$ cat src/rtl/recovery_pkg.sv
// Shared types and helpers for the branch recovery sequencer.
package recovery_pkg;

    localparam int unsigned CP_AGE_MAX_W = 8;

    typedef enum logic [1:0] {
        IDLE,
        RECALL,
        DRAIN
    } recovery_state_t;

    typedef logic [CP_AGE_MAX_W-1:0] cp_age_t;

    // Age relative to the checkpointer head, wrapped to the live id width.
    function automatic cp_age_t cp_age(input cp_age_t id, input cp_age_t oldest,
                                       input int unsigned width);
        cp_age_t mask;
        mask = cp_age_t'((32'd1 << width) - 32'd1);
        return (id - oldest) & mask;
    endfunction

endpackage

$ cat src/rtl/cp_age_select.sv
// Combinational oldest-of-N select: smallest age wins, lower lane wins ties.
module cp_age_select #(
    parameter int unsigned N = 2,
    parameter int unsigned W = 3
) (
    input  logic [N-1:0]                          valid,
    input  logic [N-1:0][W-1:0]                   age,
    output logic                                  found,
    output logic [((N > 1) ? $clog2(N) : 1)-1:0]  idx,
    output logic [W-1:0]                          age_min
);

    localparam int unsigned IW = (N > 1) ? $clog2(N) : 1;

    always_comb begin
        found   = 1'b0;
        idx     = '0;
        age_min = '0;
        for (int unsigned i = 0; i < N; i++) begin
            if (valid[i] && (!found || age[i] < age_min)) begin
                found   = 1'b1;
                idx     = IW'(i);
                age_min = age[i];
            end
        end
    end

endmodule

$ cat src/rtl/branch_recovery_sequencer.sv
// Misprediction recovery sequencer for rename: oldest-mispredict recall, drain stall, validation filter.
// Optional perf counters enabled by defining RECOVERY_PERF_CNT_EN.
module branch_recovery_sequencer
    import recovery_pkg::*;
#(
    parameter int unsigned NUM_BR       = 2,
    parameter int unsigned NUM_CP       = 8,
    parameter int unsigned AL_SIZE      = 32,
    parameter int unsigned DRAIN_CYCLES = 2
) (
    input  logic                                       clk,
    input  logic                                       reset,
    input  logic                                       ext_flush,
    input  logic [NUM_BR-1:0]                          br_valid,
    input  logic [NUM_BR-1:0]                          br_mispredict,
    input  logic [NUM_BR-1:0][$clog2(NUM_CP)-1:0]      br_cp_id,
    input  logic [NUM_BR-1:0][$clog2(AL_SIZE)-1:0]     br_al_idx,
    input  logic [NUM_BR-1:0][31:0]                    br_target,
    input  logic [$clog2(NUM_CP)-1:0]                  oldest_cp_id,
    output logic                                       recall_valid,
    output logic [$clog2(NUM_CP)-1:0]                  recall_cp_id,
    output logic [$clog2(AL_SIZE)-1:0]                 recall_al_front,
    output logic                                       redirect_valid,
    output logic [31:0]                                redirect_pc,
    output logic [NUM_BR-1:0]                          validate,
    output logic [NUM_BR-1:0][$clog2(NUM_CP)-1:0]      validated_id,
    output logic                                       rename_stall,
    output logic                                       busy,
    output logic [31:0]                                perf_recalls,
    output logic [31:0]                                perf_stall_cycles
);

    localparam int unsigned CP_W  = $clog2(NUM_CP);
    localparam int unsigned SEL_W = (NUM_BR > 1) ? $clog2(NUM_BR) : 1;
    localparam int unsigned CNT_W = (DRAIN_CYCLES > 1) ? $clog2(DRAIN_CYCLES) : 1;

    recovery_state_t             state;
    logic [CNT_W-1:0]            drain_cnt;
    logic [NUM_BR-1:0][CP_W-1:0] lane_age;
    logic [NUM_BR-1:0]           mispredict;
    logic [NUM_BR-1:0]           validation;
    logic [NUM_BR-1:0]           forward;
    logic                        cand_found;
    logic [SEL_W-1:0]            cand_idx;
    logic [CP_W-1:0]             cand_age;
    logic [CP_W-1:0]             active_age;
    logic                        recall_active;
    logic                        ref_found;
    logic [0:0]                  ref_idx;
    logic [CP_W-1:0]             ref_age;
    logic                        take;

    always_comb begin
        for (int unsigned i = 0; i < NUM_BR; i++) begin
            lane_age[i]   = CP_W'(cp_age(cp_age_t'(br_cp_id[i]), cp_age_t'(oldest_cp_id), CP_W));
            mispredict[i] = br_valid[i] & br_mispredict[i];
            validation[i] = br_valid[i] & ~br_mispredict[i];
        end
        active_age    = CP_W'(cp_age(cp_age_t'(recall_cp_id), cp_age_t'(oldest_cp_id), CP_W));
        recall_active = (state != IDLE);
    end

    cp_age_select #(.N(NUM_BR), .W(CP_W)) u_cand_select (
        .valid   (mispredict),
        .age     (lane_age),
        .found   (cand_found),
        .idx     (cand_idx),
        .age_min (cand_age)
    );

    // Lane 0 is the active recall so it wins age ties: the new winner takes over
    // only when strictly older. The same min age is the validation reference.
    cp_age_select #(.N(2), .W(CP_W)) u_ref_select (
        .valid   ({cand_found, recall_active}),
        .age     ({cand_age, active_age}),
        .found   (ref_found),
        .idx     (ref_idx),
        .age_min (ref_age)
    );

    always_comb begin
        take = ref_found && (ref_idx == 1'b1);
        for (int unsigned i = 0; i < NUM_BR; i++) begin
            forward[i] = validation[i] && (!ref_found || (lane_age[i] < ref_age));
        end
    end

    always_ff @(posedge clk) begin
        if (reset || ext_flush) begin
            state           <= IDLE;
            drain_cnt       <= '0;
            recall_valid    <= 1'b0;
            redirect_valid  <= 1'b0;
            recall_cp_id    <= '0;
            recall_al_front <= '0;
            redirect_pc     <= '0;
            validate        <= '0;
            validated_id    <= '0;
            rename_stall    <= 1'b0;
            busy            <= 1'b0;
        end else begin
            validate <= forward;
            for (int unsigned i = 0; i < NUM_BR; i++) begin
                validated_id[i] <= forward[i] ? br_cp_id[i] : '0;
            end
            recall_valid   <= 1'b0;
            redirect_valid <= 1'b0;
            if (take) begin
                state           <= RECALL;
                drain_cnt       <= '0;
                recall_valid    <= 1'b1;
                redirect_valid  <= 1'b1;
                recall_cp_id    <= br_cp_id[cand_idx];
                recall_al_front <= br_al_idx[cand_idx];
                redirect_pc     <= br_target[cand_idx];
                rename_stall    <= 1'b1;
                busy            <= 1'b1;
            end else begin
                case (state)
                    RECALL: begin
                        state        <= DRAIN;
                        drain_cnt    <= CNT_W'(DRAIN_CYCLES - 1);
                        rename_stall <= 1'b1;
                        busy         <= 1'b1;
                    end
                    DRAIN: begin
                        if (drain_cnt == '0) begin
                            state        <= IDLE;
                            rename_stall <= 1'b0;
                            busy         <= 1'b0;
                        end else begin
                            drain_cnt <= drain_cnt - CNT_W'(1);
                        end
                    end
                    default: begin
                        state        <= IDLE;
                        rename_stall <= 1'b0;
                        busy         <= 1'b0;
                    end
                endcase
            end
        end
    end

`ifdef RECOVERY_PERF_CNT_EN
    always_ff @(posedge clk) begin
        if (reset) begin
            perf_recalls      <= '0;
            perf_stall_cycles <= '0;
        end else begin
            if (recall_valid) perf_recalls <= perf_recalls + 32'd1;
            if (rename_stall) perf_stall_cycles <= perf_stall_cycles + 32'd1;
        end
    end
`else
    assign perf_recalls      = '0;
    assign perf_stall_cycles = '0;
`endif

endmodule

$ cat config.mk
export PLATFORM = asap7
export DESIGN_NAME = branch_recovery_sequencer
export DESIGN_NICKNAME = d
export VERILOG_FILES = /design/src/rtl/recovery_pkg.sv /design/src/rtl/cp_age_select.sv /design/src/rtl/branch_recovery_sequencer.sv
export SDC_FILE = /design/constraint.sdc
export NUM_CORES = 1
export LEC_CHECK = 0
export BUFFER_PORTS_ARGS = -buffer_cell BUFx2_ASAP7_75t_R
export CORE_MARGIN = 1
export CORE_UTILIZATION = 52
export CORNER = WC
export DETAILED_ROUTE_END_ITERATION = 12
export GPL_TIMING_DRIVEN = 1
export PLACE_DENSITY_LB_ADDON = 0.25
export SLEW_MARGIN = 20
export SYNTH_ARGS = -nofsm -noshare
export SYNTH_HDL_FRONTEND = slang
export SYNTH_HIERARCHICAL = 1
export SYNTH_MINIMUM_KEEP_SIZE = 0
export SYNTH_SLANG_ARGS = --single-unit
$ cat constraint.sdc
# times in ps, capacitances in fF
create_clock -name clk -period 3120 [get_ports clk]
set_input_delay 780 -clock clk [delete_from_list [all_inputs] [get_ports clk]]
set_output_delay 780 -clock clk [all_outputs]
set_load 3 [all_outputs]
# Word level (Yosys, flattened, before mapping)
# Cells that the tools add are included.
# W data, S select, Z words.
[word_totals]
register_bits = 53
out_inout_bits = 116
[classes]
add_sub_neg = 4
magnitude_cmp = 5
eq_ne = 4
muxes = 25
bitwise_logic = 8
n_reduce_logical = 18
[op_table]
columns = ["operator", "count"]
rows = [
  ["$mux W32", 2],
  ["$mux W3", 6],
  ["$lt A3 B3 Y1", 4],
  ["$mux W1", 11],
  ["$mux W5", 2],
  ["$sub A3 B3 Y3", 3],
  ["$reduce_or A2 Y1", 3],
  ["$logic_and A1 B1 Y1", 5],
  ["$logic_or A1 B1 Y1", 5],
  ["$and A1 B1 Y1", 4],
  ["$not A1 Y1", 4],
  ["$pmux W1 S2", 2],
  ["$pmux W2 S2", 1],
  ["$reduce_bool A2 Y1", 2],
  ["$logic_not A1 Y1", 3],
  ["$ne A3 B3 Y1 const B", 1],
  ["$eq A2 B1 Y1 const B", 1],
  ["$eq A2 B2 Y1 const B", 1],
  ["$lt A1 B2 Y1 const B", 1],
  ["$mux W2", 1],
  ["$ne A2 B2 Y1 const B", 1],
  ["$sub A1 B1 Y1 const B", 1],
]

# Longest topological paths before layout
# Gate-level depths: netlist of the first run.
[logic_depth]
word_depth = 15
mapped_depth = 18

# By module
# The synthesis of the first run kept the hierarchy.
[by_module_without_submodules]
columns = ["module", "instances", "cells_per_inst", "area_each_um2", "seq_area_each_um2"]
rows = [
  ["branch_recovery_sequencer", 1, 419, 46.889, 15.455],
  ["cp_age_select", 2, 27, 2.566, 0.000],
]

# Least setup slack after synthesis of the first run
# OpenSTA, ideal clock, no wires.
[synth_timing]
path_kind = "input -> register"
from = "input port oldest_cp_id[1]"
to = "register validated_id[0] in the netlist's numbering"
arrival_time_ps = 1540.0
t_required_ps = 3112.1
slack_ps = 1572.0
path_stages = 16
cell_sequence = "INVx1 FAx1 XNOR2x2 XNOR2x2 INVx1 AO221x1 OA211x2 OR4x1 AO221x1 OA211x2 OR4x1 INVx1 AO211x2 AOI22x1 OA211x2 BUFx6f"
[synth_rtl]
columns = ["item", "line", "text"]
rows = [
  ["from (decl)", "branch_recovery_sequencer.sv:19", "input logic [$clog2(NUM_CP)-1:0] oldest_cp_id,"],
  ["to (signal, indexed assignment)", "branch_recovery_sequencer.sv:104", "validated_id[i] <= forward[i] ? br_cp_id[i] : '0;"],
  ["to (decl)", "branch_recovery_sequencer.sv:26", "output logic [NUM_BR-1:0][$clog2(NUM_CP)-1:0] validated_id,"],
]

==> results of run 1 <==
==> cells by family (layout without fill, tap and decap cells) <==
family / Yosys count / after routing / synth area share
AND/OR/NAND/NOR: 78 / 78 / 0.135
other: 1 / 64 / 0.000841
AO/OA/AOI/OAI: 118 / 118 / 0.284
buffers and inverters: 209 / 274 / 0.238
XOR/XNOR: 11 / 11 / 0.0339
flip-flops: 53 / 53 / 0.297
adder cells (fa/ha/maj): 3 / 3 / 0.0118
==> power groups by stage <==
stage | clock, uW | sequential (uW) | combinational (uW)
final | 7.85 | 16.8 | 12.7
after global routing | 8.37 | 16.8 | 13.3
after CTS | 7.99 | 16.8 | 12.4
after detailed placement | 0 | 17.4 | 12.3
after global placement | 0 | 17.4 | 12.2
after floorplan | 0 | 17.4 | 10.8
==> Yosys cell counts, types with 2 or more instances <==
cell type	number	area, um^2
AO211x2_ASAP7_75t_R	2	0.467
AND3x1_ASAP7_75t_R	10	0.875
OR2x2_ASAP7_75t_R	4	0.350
OAI21x1_ASAP7_75t_R	4	0.467
OA211x2_ASAP7_75t_R	11	1.28
AO221x1_ASAP7_75t_R	2	0.292
BUFx2_ASAP7_75t_R	86	6.27
AOI221x1_ASAP7_75t_R	2	0.408
XOR2x2_ASAP7_75t_R	4	0.642
INVx2_ASAP7_75t_R	2	0.117
NAND2x1_ASAP7_75t_R	49	4.29
XNOR2x2_ASAP7_75t_R	7	1.12
AOI22x1_ASAP7_75t_R	4	0.583
OA21x2_ASAP7_75t_R	50	5.10
AND2x2_ASAP7_75t_R	2	0.175
OAI22x1_ASAP7_75t_R	40	5.83
BUFx6f_ASAP7_75t_R	7	1.02
DFFHQNx1_ASAP7_75t_R	53	15.5
AND5x1_ASAP7_75t_R	4	0.467
OR4x1_ASAP7_75t_R	4	0.408
AOI21x1_ASAP7_75t_R	2	0.233
FAx1_ASAP7_75t_R	3	0.612
INVx1_ASAP7_75t_R	114	4.99
NOR2x1_ASAP7_75t_R	4	0.350
==> metal layers <==
layer	track usage	vias up	part of all wire
M5	0.0398	0	0.082
M6	0	0	0
M3	0.160	313	0.43
M7	0	-	0
M4	0.0380	119	0.11
M1	-	1606	-
M2	0.199	1935	0.38
==> sequential cells by signal, summed over array words and instances, names as in the netlist <==
signal and flops:
validate 2, state 2, recall_al_front 5, redirect_valid 1, drain_cnt 1, busy 1
redirect_pc 32, validated_id 6, recall_cp_id 3
==> per-stage QoR <==
| step | setup slack (ps) | utilization | hold WS [ps] | total power (uW) | instance area (um^2) |
|---|---|---|---|---|---|
| final | 1522 | 0.644 | 74.4 | 37.3 | 62.2 |
| after global routing | 1501 | 0.644 | 76.7 | 38.5 | 62.2 |
| after CTS | 1552 | 0.634 | 74.6 | 37.1 | 61.2 |
| after detailed placement | 1460 | 0.625 | 76.6 | 29.8 | 60.4 |
| after global placement | 1424 | 0.623 | 75.9 | 29.6 | 60.1 |
| after floorplan | 1572 | - | 74.3 | 28.2 | 54.8 |
==> area by class of cell <==
class | count | area, um^2 | share of cell area
multi-input cells | 210 | 24.1 | 0.388
flip-flops and latches | 53 | 15.5 | 0.249
repair buffers | 150 | 11.8 | 0.190
inverters | 116 | 5.10 | 0.0821
tie cells | 64 | 2.80 | 0.0450
well taps | 72 | 2.10 | 0.0338
clock buffers | 7 | 0.685 | 0.0110
clock inverters | 1 | 0.102 | 0.00164
==> path summary, 6_finish.rpt <==
check                           depth (start not counted)  slack (ps)             from               to
worst max-delay path                                   17        1522  oldest_cp_id[1]  redirect_pc[31]
worst min-delay path                                    1          74  redirect_pc[21]  redirect_pc[21]
worst max register to register                         14        2371  recall_cp_id[0]  redirect_pc[31]
worst min register to register                          1          74  redirect_pc[21]  redirect_pc[21]
==> results.sh, run 1 <==
export IMPL_status="completed"
export IMPL_highest_cell_delay_on_the_worst_timing_path_ps=115
export IMPL_core_area_um2=96.6
export IMPL_yosys_cell_types_count=27
export IMPL_final_cell_mix="BUFx2_ASAP7_75t_R, INVx1_ASAP7_75t_R, TIELOx1_ASAP7_75t_R"
export IMPL_count_of_endpoints_failing_setup_in_the_final_report=0
export IMPL_dr_first_iter_drc_count=70
export IMPL_syn_inst=473
export IMPL_diodes=0
export IMPL_totalNegativeSetupSlack_ps=0
export IMPL_cp_cell_sequence="BUFx2 > INVx1 > FAx1 > INVx1 > INVx1 > AO221x1 > OA211x2 > OR4x1 > AO221x1 > OA21x2 > NOR2x1 > NAND2x1 > OR2x2 > BUFx2 > BUFx6f > BUFx10 > OAI22x1"
export IMPL_period_share=0.512
export IMPL_fillers=559
export IMPL_gp_weighted_congestion=0.518
export IMPL_cts_resized=0
export IMPL_synthesis_area_um2=52.0
export IMPL_clk_root_buffer_cell="BUFx2_ASAP7_75t_R"
export IMPL_mostFrequentLayoutCell="BUFx2_ASAP7_75t_R"
export IMPL_final_min_clock_period_ps=1598
export IMPL_routed_wirelength_um=1080
export IMPL_grt_setup_unrepaired="false"
export IMPL_vdd_ir_drop_worst_uv=268
export IMPL_crit_path_start_kind="input port"
export IMPL_nNetsFinal=693
export IMPL_drv_cap=0
export IMPL_grtUsageTotal=0.0886
export IMPL_clock_latency_ps=86
export IMPL_grt_overflow_total=0
export IMPL_cts_tree="done"
export IMPL_die_x_um=12.0
export IMPL_timing_slew_headroom=0.363
export IMPL_drc=0
export IMPL_cts_buf_count=5
export IMPL_synthFlopType="DFFHQNx1_ASAP7_75t_R"
export IMPL_post_place_cells=661
export IMPL_critPathSlowestCell="FAx1_ASAP7_75t_R"
export IMPL_first_global_vias=3789
export IMPL_final_hold_viol_count=0
export IMPL_mean_post_synth_cell_area_um2=0.110
export IMPL_cts_path_max_buffers=2
export IMPL_m4RoutedLength_um=122
export IMPL_timing_worst_slew_pin_value_ps=204
export IMPL_pin_count=206
export IMPL_detailed_routing_iterations_pass_1=2
export IMPL_stdcell_count=673
export IMPL_wire_length_of_the_first_global_routing_pass_um=1720
export IMPL_worstHoldPathType="reg -> reg"
export IMPL_wl_m2_um=409
export IMPL_final_max_slew_violation_count=0
export IMPL_switchingPower_uw=12.1
export IMPL_power_share_switching=0.324
export IMPL_rows=36
export IMPL_critical_path_top_delay_family="buffers and inverters"
export IMPL_sequentialPowerShare=0.450
export IMPL_critPathKind="in -> reg"
export IMPL_ys_warnings_count=34
export IMPL_worstPathRequired_ps=3176
export IMPL_vias_per_cell=5.90
export IMPL_cts_post_setup_buffers_inserted=0
export IMPL_area_delta_synth_final_pct=19.5
export IMPL_grt_start_max_net_pins=81
export IMPL_leakagePower_uw=0.743
export IMPL_cp_num_buf_inv=7
export IMPL_ys_seq_area_frac=0.297
export IMPL_cts_htree_levels=2
export IMPL_m3_wirelength_um=459
export IMPL_post_drt_wl_per_cell_um=1.60
export IMPL_internal_power_uw=24.5
export IMPL_drt_antenna_violating_nets=0
export IMPL_route_vias_total=3973
export IMPL_final_setup_skew_ps=10.2
export IMPL_path_clk_slew_ps=75
export IMPL_timing_fmax_mhz=626
export IMPL_timing_critical_path_to_type="register"
export IMPL_synth_async_reset_ratio=0
export IMPL_share_comb_of_total_power=0.340
export IMPL_postSynthRegisterBits=53
export IMPL_worstPathMaxFanout=14
export IMPL_die_h_um=12.0
export IMPL_worst_endpoint_arrival_ps=1654
export IMPL_fp_dieArea_um2=144
export IMPL_cts_sinks=53
export IMPL_drive_above_1_share=0.399
export IMPL_floorplan_initialDensity=0.539
export IMPL_power_density_cell_area_nw_per_um2=600
export IMPL_clkPwrFrac=0.210
export IMPL_hpwlAfterDp_um=900
export IMPL_post_cts_hold_buffer_count=0
export IMPL_worst_path_most_repeated_cell="INVx1_ASAP7_75t_R"
export IMPL_port_buffers=141
Power figures use the tool's default switching activity.
==> inputs of run 2 (changes only) <==
--- a/config.mk
+++ b/config.mk
@@ -7,7 +7,7 @@
 export LEC_CHECK = 0
 export BUFFER_PORTS_ARGS = -buffer_cell BUFx2_ASAP7_75t_R
 export CORE_MARGIN = 1
-export CORE_UTILIZATION = 52
+export CORE_UTILIZATION = 48
 export CORNER = WC
 export DETAILED_ROUTE_END_ITERATION = 12
 export GPL_TIMING_DRIVEN = 1
==> constraint.sdc (replaced) <==
# times in ps, capacitances in fF
create_clock -name clk -period 1550 [get_ports clk]
set_input_delay 387.5 -clock clk [delete_from_list [all_inputs] [get_ports clk]]
set_output_delay 387.5 -clock clk [all_outputs]
set_load 3 [all_outputs]
==> run 2 against run 1 <==
Clock skew is 0.66 ps higher. Design area decreased by 0.61%. First-iteration DRC count grew 1.4%. Via count is 0.73% lower. Die area up 6.9%. Power increased by 94%. Non-clock buffer count is 1 lower. Worst hold slack lost 0.27 ps. Sequential cell count did not move. Cell count is 0.45% higher. Critical endpoint is now redirect_pc[30]. Highest routed layer unchanged.
==> results.sh, run 2 (synthesis gave the netlist of run 1 again) <==
export IMPL_status="completed"
export IMPL_startpoint="oldest_cp_id[1]"
export IMPL_totalNegativeSetupSlack_ps=0
export IMPL_detailed_routing_iterations_pass_1=3
export IMPL_period_share=0.756
export IMPL_worst_endpoint_arrival_ps=1234
export IMPL_leakagePower_uw=0.726
export IMPL_final_setup_skew_ps=10.9
export IMPL_hpwlAfterDp_um=934
export IMPL_cts_post_setup_buffers_inserted=0
export IMPL_drv_cap=0
export IMPL_timing_fmax_mhz=854
export IMPL_total_power_uw=72.3
export IMPL_area_delta_synth_final_pct=18.8
export IMPL_cts_tree="done"
export IMPL_largest_register="redirect_pc"
export IMPL_largest_register_ffs=32
export IMPL_clk_root_buffer_cell="BUFx2_ASAP7_75t_R"
export IMPL_grt_overflow_total=0
export IMPL_post_cts_hold_buffer_count=0
export IMPL_worstPathRequired_ps=1613
export IMPL_stdcell_count=676
export IMPL_route_vias_total=3944
export IMPL_clkPwrFrac=0.188
export IMPL_internal_power_uw=46.9
export IMPL_path_clk_slew_ps=66
export IMPL_fp_dieArea_um2=154
export IMPL_core_area_um2=106
export IMPL_drive_above_1_share=0.398
export IMPL_rows=38
export IMPL_cts_buf_count=5
export IMPL_floorplan_initialDensity=0.489
export IMPL_count_of_endpoints_failing_setup_in_the_final_report=0
export IMPL_diodes=0
export IMPL_nNetsFinal=692
export IMPL_timing_slew_headroom=0.329
export IMPL_dr_first_iter_drc_count=71
export IMPL_share_comb_of_total_power=0.347
export IMPL_final_min_clock_period_ps=1171
export IMPL_mostFrequentLayoutCell="BUFx2_ASAP7_75t_R"
export IMPL_timing_critical_path_to_type="register"
export IMPL_grt_start_max_net_pins=39
export IMPL_cts_resized=0
export IMPL_final_hold_viol_count=0
export IMPL_critPathKind="in -> reg"
export IMPL_cts_htree_levels=2
export IMPL_timing_hold_worst_path_depth=1
export IMPL_cts_path_max_buffers=2
export IMPL_reg_largest_list="redirect_pc: 32 flops, validated_id: 6 flops, recall_al_front: 5 flops"
export IMPL_clock_latency_ps=87
export IMPL_port_buffers=141
export IMPL_sequentialPowerShare=0.465
export IMPL_origin_of_the_critical_flop_to_flop_path="recall_cp_id[0]"
export IMPL_grt_setup_unrepaired="false"
export IMPL_post_place_cells=666
export IMPL_grtUsageTotal=0.0846
export IMPL_die_h_um=12.4
export IMPL_cts_sinks=53
export IMPL_routed_wirelength_um=1100
export IMPL_gp_weighted_congestion=0.523
export IMPL_power_share_switching=0.341
export IMPL_first_global_vias=3896
export IMPL_final_max_slew_violation_count=0
export IMPL_worstHoldPathType="reg -> reg"
export IMPL_switchingPower_uw=24.6
export IMPL_vdd_ir_drop_worst_uv=531
export IMPL_crit_path_start_kind="input port"
export IMPL_pin_count=206
export IMPL_beginning_of_the_worst_hold_path="redirect_pc[7]"
export IMPL_worstPathMaxFanout=27
export IMPL_power_density_cell_area_nw_per_um2=1170
export IMPL_fin_util=0.581
export IMPL_timing_worst_slew_pin_value_ps=215
export IMPL_post_drt_wl_per_cell_um=1.62
export IMPL_timing_hold_ws_ps=74.1
export IMPL_die_x_um=12.4
export IMPL_r2r_worst_path_cells=12
export IMPL_drc=0
export IMPL_wire_length_of_the_first_global_routing_pass_um=1710
export IMPL_drt_antenna_violating_nets=0
export IMPL_vias_per_cell=5.83
export IMPL_final_cell_mix="BUFx2_ASAP7_75t_R, INVx1_ASAP7_75t_R, TIELOx1_ASAP7_75t_R"
[run 2: changes by cell type in the layout (fill, tap and decap cells not counted), sizes merged]
cell | previous run | this run
INV | 117 | 118
BUF | 157 | 155
[run 2: per-stage QoR]
step	setup slack (ps)	area (um^2)
after global placement	295	60.3
final	379	61.8
after global routing	347	61.8
after CTS	379	61.4
after detailed placement	284	60.8
after floorplan	395	54.8
[run 2: cell type report]
class                      count  area [um^2]
timing repair buffer         149         11.5
inverter                     116         5.10
clock inverter                 2        0.175
fill                         601         44.6
sequential                    53         15.5
tie                           64         2.80
tap                           76         2.22
multi-input combinational    210         24.1
clock buffer                   6        0.437
[run 2: path summary, 6_finish.rpt]
check                                       end  slack, ps
worst max-delay path            redirect_pc[30]        379
worst min-delay path             redirect_pc[7]         74
worst max register to register  redirect_pc[30]        809
worst min register to register   redirect_pc[7]         74
[run 2: critical path, stage by stage]
cell	delay [ps]
BUFx2_ASAP7_75t_R	29
INVx1_ASAP7_75t_R	47
FAx1_ASAP7_75t_R	107
INVx1_ASAP7_75t_R	55
INVx1_ASAP7_75t_R	31
AO221x1_ASAP7_75t_R	59
OA211x2_ASAP7_75t_R	53
OR4x1_ASAP7_75t_R	78
AO221x1_ASAP7_75t_R	61
OA21x2_ASAP7_75t_R	42
NOR2x1_ASAP7_75t_R	17
NAND2x1_ASAP7_75t_R	21
OR2x2_ASAP7_75t_R	104
BUFx2_ASAP7_75t_R	105
OAI22x1_ASAP7_75t_R	33
[run 2: power by group through the flow]
stage | registers, uW | logic [uW] | clock network (uW)
after floorplan | 34.9 | 21.1 | 0
after global routing | 33.7 | 26.3 | 14.7
after detailed placement | 35.0 | 24.6 | 0
after CTS | 33.6 | 24.7 | 13.7
final | 33.6 | 25.1 | 13.6
after global placement | 34.9 | 24.0 | 0
[run 2: metal layers]
metal  track usage  routed length (um)
M7               0                   0
M4          0.0416                 172
M2           0.170                 341
M5          0.0392                 100
M6               0                   0
M3           0.166                 485
==> inputs of run 3 (changes only) <==
--- a/config.mk
+++ b/config.mk
@@ -5,6 +5,7 @@
 export SDC_FILE = /design/constraint.sdc
 export NUM_CORES = 1
 export LEC_CHECK = 0
+export ABC_AREA = 1
 export BUFFER_PORTS_ARGS = -buffer_cell BUFx2_ASAP7_75t_R
 export CORE_MARGIN = 1
 export CORE_UTILIZATION = 48
==> constraint.sdc (replaced) <==
# times in ps, capacitances in fF
create_clock -name clk -period 1086 [get_ports clk]
set_input_delay 271.5 -clock clk [delete_from_list [all_inputs] [get_ports clk]]
set_output_delay 271.5 -clock clk [all_outputs]
set_load 3 [all_outputs]
==> run 3 against run 2 <==
First-iteration DRC count shrank 13%. Critical path depth increased by 12. Worst hold slack gained 22 ps. Design area shrank 1.3%. Critical path type unchanged. Cell count fell by 0.89%. Via count shrank 3.7%. Count of clock-buffer cells in the layout is 2 higher. Sequential power rose by 41%.
==> results.sh, run 3 <==
export IMPL_clk_root_buffer_cell="BUFx2_ASAP7_75t_R"
export IMPL_stdcell_count=670
export IMPL_timing_fmax_mhz=1010
export IMPL_hpwlAfterDp_um=934
export IMPL_syn_inst=467
export IMPL_leakagePower_uw=0.715
export IMPL_critPathSlowestCell="FAx1_ASAP7_75t_R"
export IMPL_port_buffers=141
export IMPL_core_area_um2=102
export IMPL_cts_buf_count=5
export IMPL_drv_cap=0
export IMPL_first_global_vias=3806
export IMPL_status="completed"
export IMPL_nNetsFinal=688
export IMPL_mostFrequentLayoutCell="BUFx2_ASAP7_75t_R"
export IMPL_area_delta_synth_final_pct=19.6
export IMPL_cts_tree="done"
export IMPL_largest_register="redirect_pc"
export IMPL_grt_setup_unrepaired="false"
export IMPL_post_cts_hold_buffer_count=0
export IMPL_cts_post_setup_buffers_inserted=0
export IMPL_floorplan_initialDensity=0.498
export IMPL_mean_post_synth_cell_area_um2=0.109
export IMPL_route_vias_total=3800
export IMPL_power_density_cell_area_nw_per_um2=1700
export IMPL_path_clk_slew_ps=68
export IMPL_diodes=0
export IMPL_die_x_um=12.3
export IMPL_final_max_slew_violation_count=0
export IMPL_highest_cell_delay_on_the_worst_timing_path_ps=68
export IMPL_vdd_ir_drop_worst_uv=603
export IMPL_synth_async_reset_ratio=0
export IMPL_synthesis_area_um2=51.0
export IMPL_timing_critical_path_to_type="register"
export IMPL_gp_weighted_congestion=0.518
export IMPL_die_h_um=12.3
export IMPL_period_share=0.913
export IMPL_final_hold_viol_count=0
export IMPL_drc=0
export IMPL_grt_start_max_net_pins=41
export IMPL_drive_above_1_share=0.366
export IMPL_yosys_cell_types_count=26
export IMPL_cts_path_max_buffers=2
export IMPL_final_setup_skew_ps=9.80
export IMPL_worstHoldPathType="reg -> reg"
export IMPL_drt_antenna_violating_nets=0
export IMPL_synthFlopType="DFFHQNx1_ASAP7_75t_R"
export IMPL_synth_area_top_cells="DFFHQNx1_ASAP7_75t_R, BUFx2_ASAP7_75t_R, AO22x1_ASAP7_75t_R"
export IMPL_timing_slew_headroom=0.294
export IMPL_post_drt_wl_per_cell_um=1.64
export IMPL_detailed_routing_iterations_pass_1=2
export IMPL_fp_dieArea_um2=151
export IMPL_vias_per_cell=5.67
export IMPL_grt_overflow_total=0
export IMPL_critPathKind="in -> reg"
export IMPL_synth_cells_most_frequent="BUFx2_ASAP7_75t_R, INVx1_ASAP7_75t_R, DFFHQNx1_ASAP7_75t_R, AND2x2_ASAP7_75t_R, AO21x1_ASAP7_75t_R"
export IMPL_routed_wirelength_um=1100
export IMPL_pin_count=206
export IMPL_count_of_endpoints_failing_setup_in_the_final_report=0
export IMPL_ys_seq_area_frac=0.303
export IMPL_final_min_clock_period_ps=992
export IMPL_reg_largest_list="redirect_pc: 32 flops, validated_id: 6 flops, recall_al_front: 5 flops"
export IMPL_timing_worst_slew_pin_value_ps=226
export IMPL_crit_path_start_kind="input port"
export IMPL_ys_warnings_count=34
export IMPL_final_cell_mix="BUFx2_ASAP7_75t_R, INVx1_ASAP7_75t_R, TIELOx1_ASAP7_75t_R"
export IMPL_cts_sinks=53
export IMPL_dr_first_iter_drc_count=62
export IMPL_postSynthRegisterBits=53
export IMPL_totalNegativeSetupSlack_ps=0
export IMPL_worstPathMaxFanout=4
export IMPL_wire_length_of_the_first_global_routing_pass_um=1720
export IMPL_fillers=608
export IMPL_rows=37
export IMPL_worst_endpoint_arrival_ps=1054
export IMPL_cts_htree_levels=2
export IMPL_largest_register_ffs=32
export IMPL_synth_top_area_cell="DFFHQNx1_ASAP7_75t_R"
export IMPL_post_place_cells=662
export IMPL_worst_path_most_repeated_cell="INVx1_ASAP7_75t_R"
export IMPL_cts_resized=0
export IMPL_grtUsageTotal=0.0865
export IMPL_worstPathRequired_ps=1148
export IMPL_yosysTopAreaCellShare=0.303
export IMPL_clock_latency_ps=85
-- run 3: final cells by class --
class	count	area (um^2)	share of cell area
Tap cell	74	2.16	0.0354
Tie cell	64	2.80	0.0459
Clock buffer	8	0.948	0.0155
Timing Repair Buffer	147	10.7	0.176
Inverter	91	4.05	0.0665
Multi-Input combinational cell	233	24.8	0.407
Sequential cell	53	15.5	0.253
-- run 3: cell families after synthesis --
logic type      after synthesis  share of synthesized area
buf+inv                     180                      0.209
simple gates                116                      0.220
fa+ha+maj                     3                     0.0120
xor+xnor                      7                     0.0226
flops                        53                      0.303
compound gates              107                      0.233
other cells                   1                   0.000858
-- run 3: worst paths after layout --
check	slack [ps]	to	depth (start not counted)	startpoint
max reg2reg	437	redirect_pc[17]	14	recall_cp_id[0]
min reg2reg	96	redirect_pc[18]	2	redirect_pc[18]
max	94	validated_id[1]	27	br_cp_id[3]
min	96	redirect_pc[18]	2	redirect_pc[18]
-- run 3: metrics by stage --
step	total power [uW]	hold slack [ps]	util	setup WS, ps	instance area, um^2
after floorplan	76.1	113	-	93.9	53.8
after global placement	79.9	97.8	0.586	33.0	60.0
after detailed placement	80.2	97.2	0.586	1.62	60.0
after CTS	104	96.8	0.595	92.2	61.0
after global routing	107	98.3	0.595	53.9	61.0
final	104	96.4	0.595	94.2	61.0
-- run 3: layer usage --
| metal | wire [um] | track usage | vias to the layer above |
|---|---|---|---|
| M6 | 0 | 0 | 0 |
| M1 | - | - | 1566 |
| M4 | 125 | 0.0324 | 124 |
| M7 | 0 | 0 | - |
| M2 | 394 | 0.185 | 1853 |
| M3 | 471 | 0.162 | 257 |
| M5 | 109 | 0.0459 | 0 |
-- run 3: worst max-delay path, delay by kind of cell --
kind / cells / cell delay [ps]
simple gates: 11 / 290
compound gates: 7 / 216
buf+inv: 8 / 203
fa+ha+maj: 1 / 68
-- run 3: where the power goes --
part	switching, uW	total, uW	internal (uW)
registers	0.345	47.4	46.9
clock network	13.3	25.6	12.3
logic	18.0	30.9	12.4
total	31.6	104	71.6
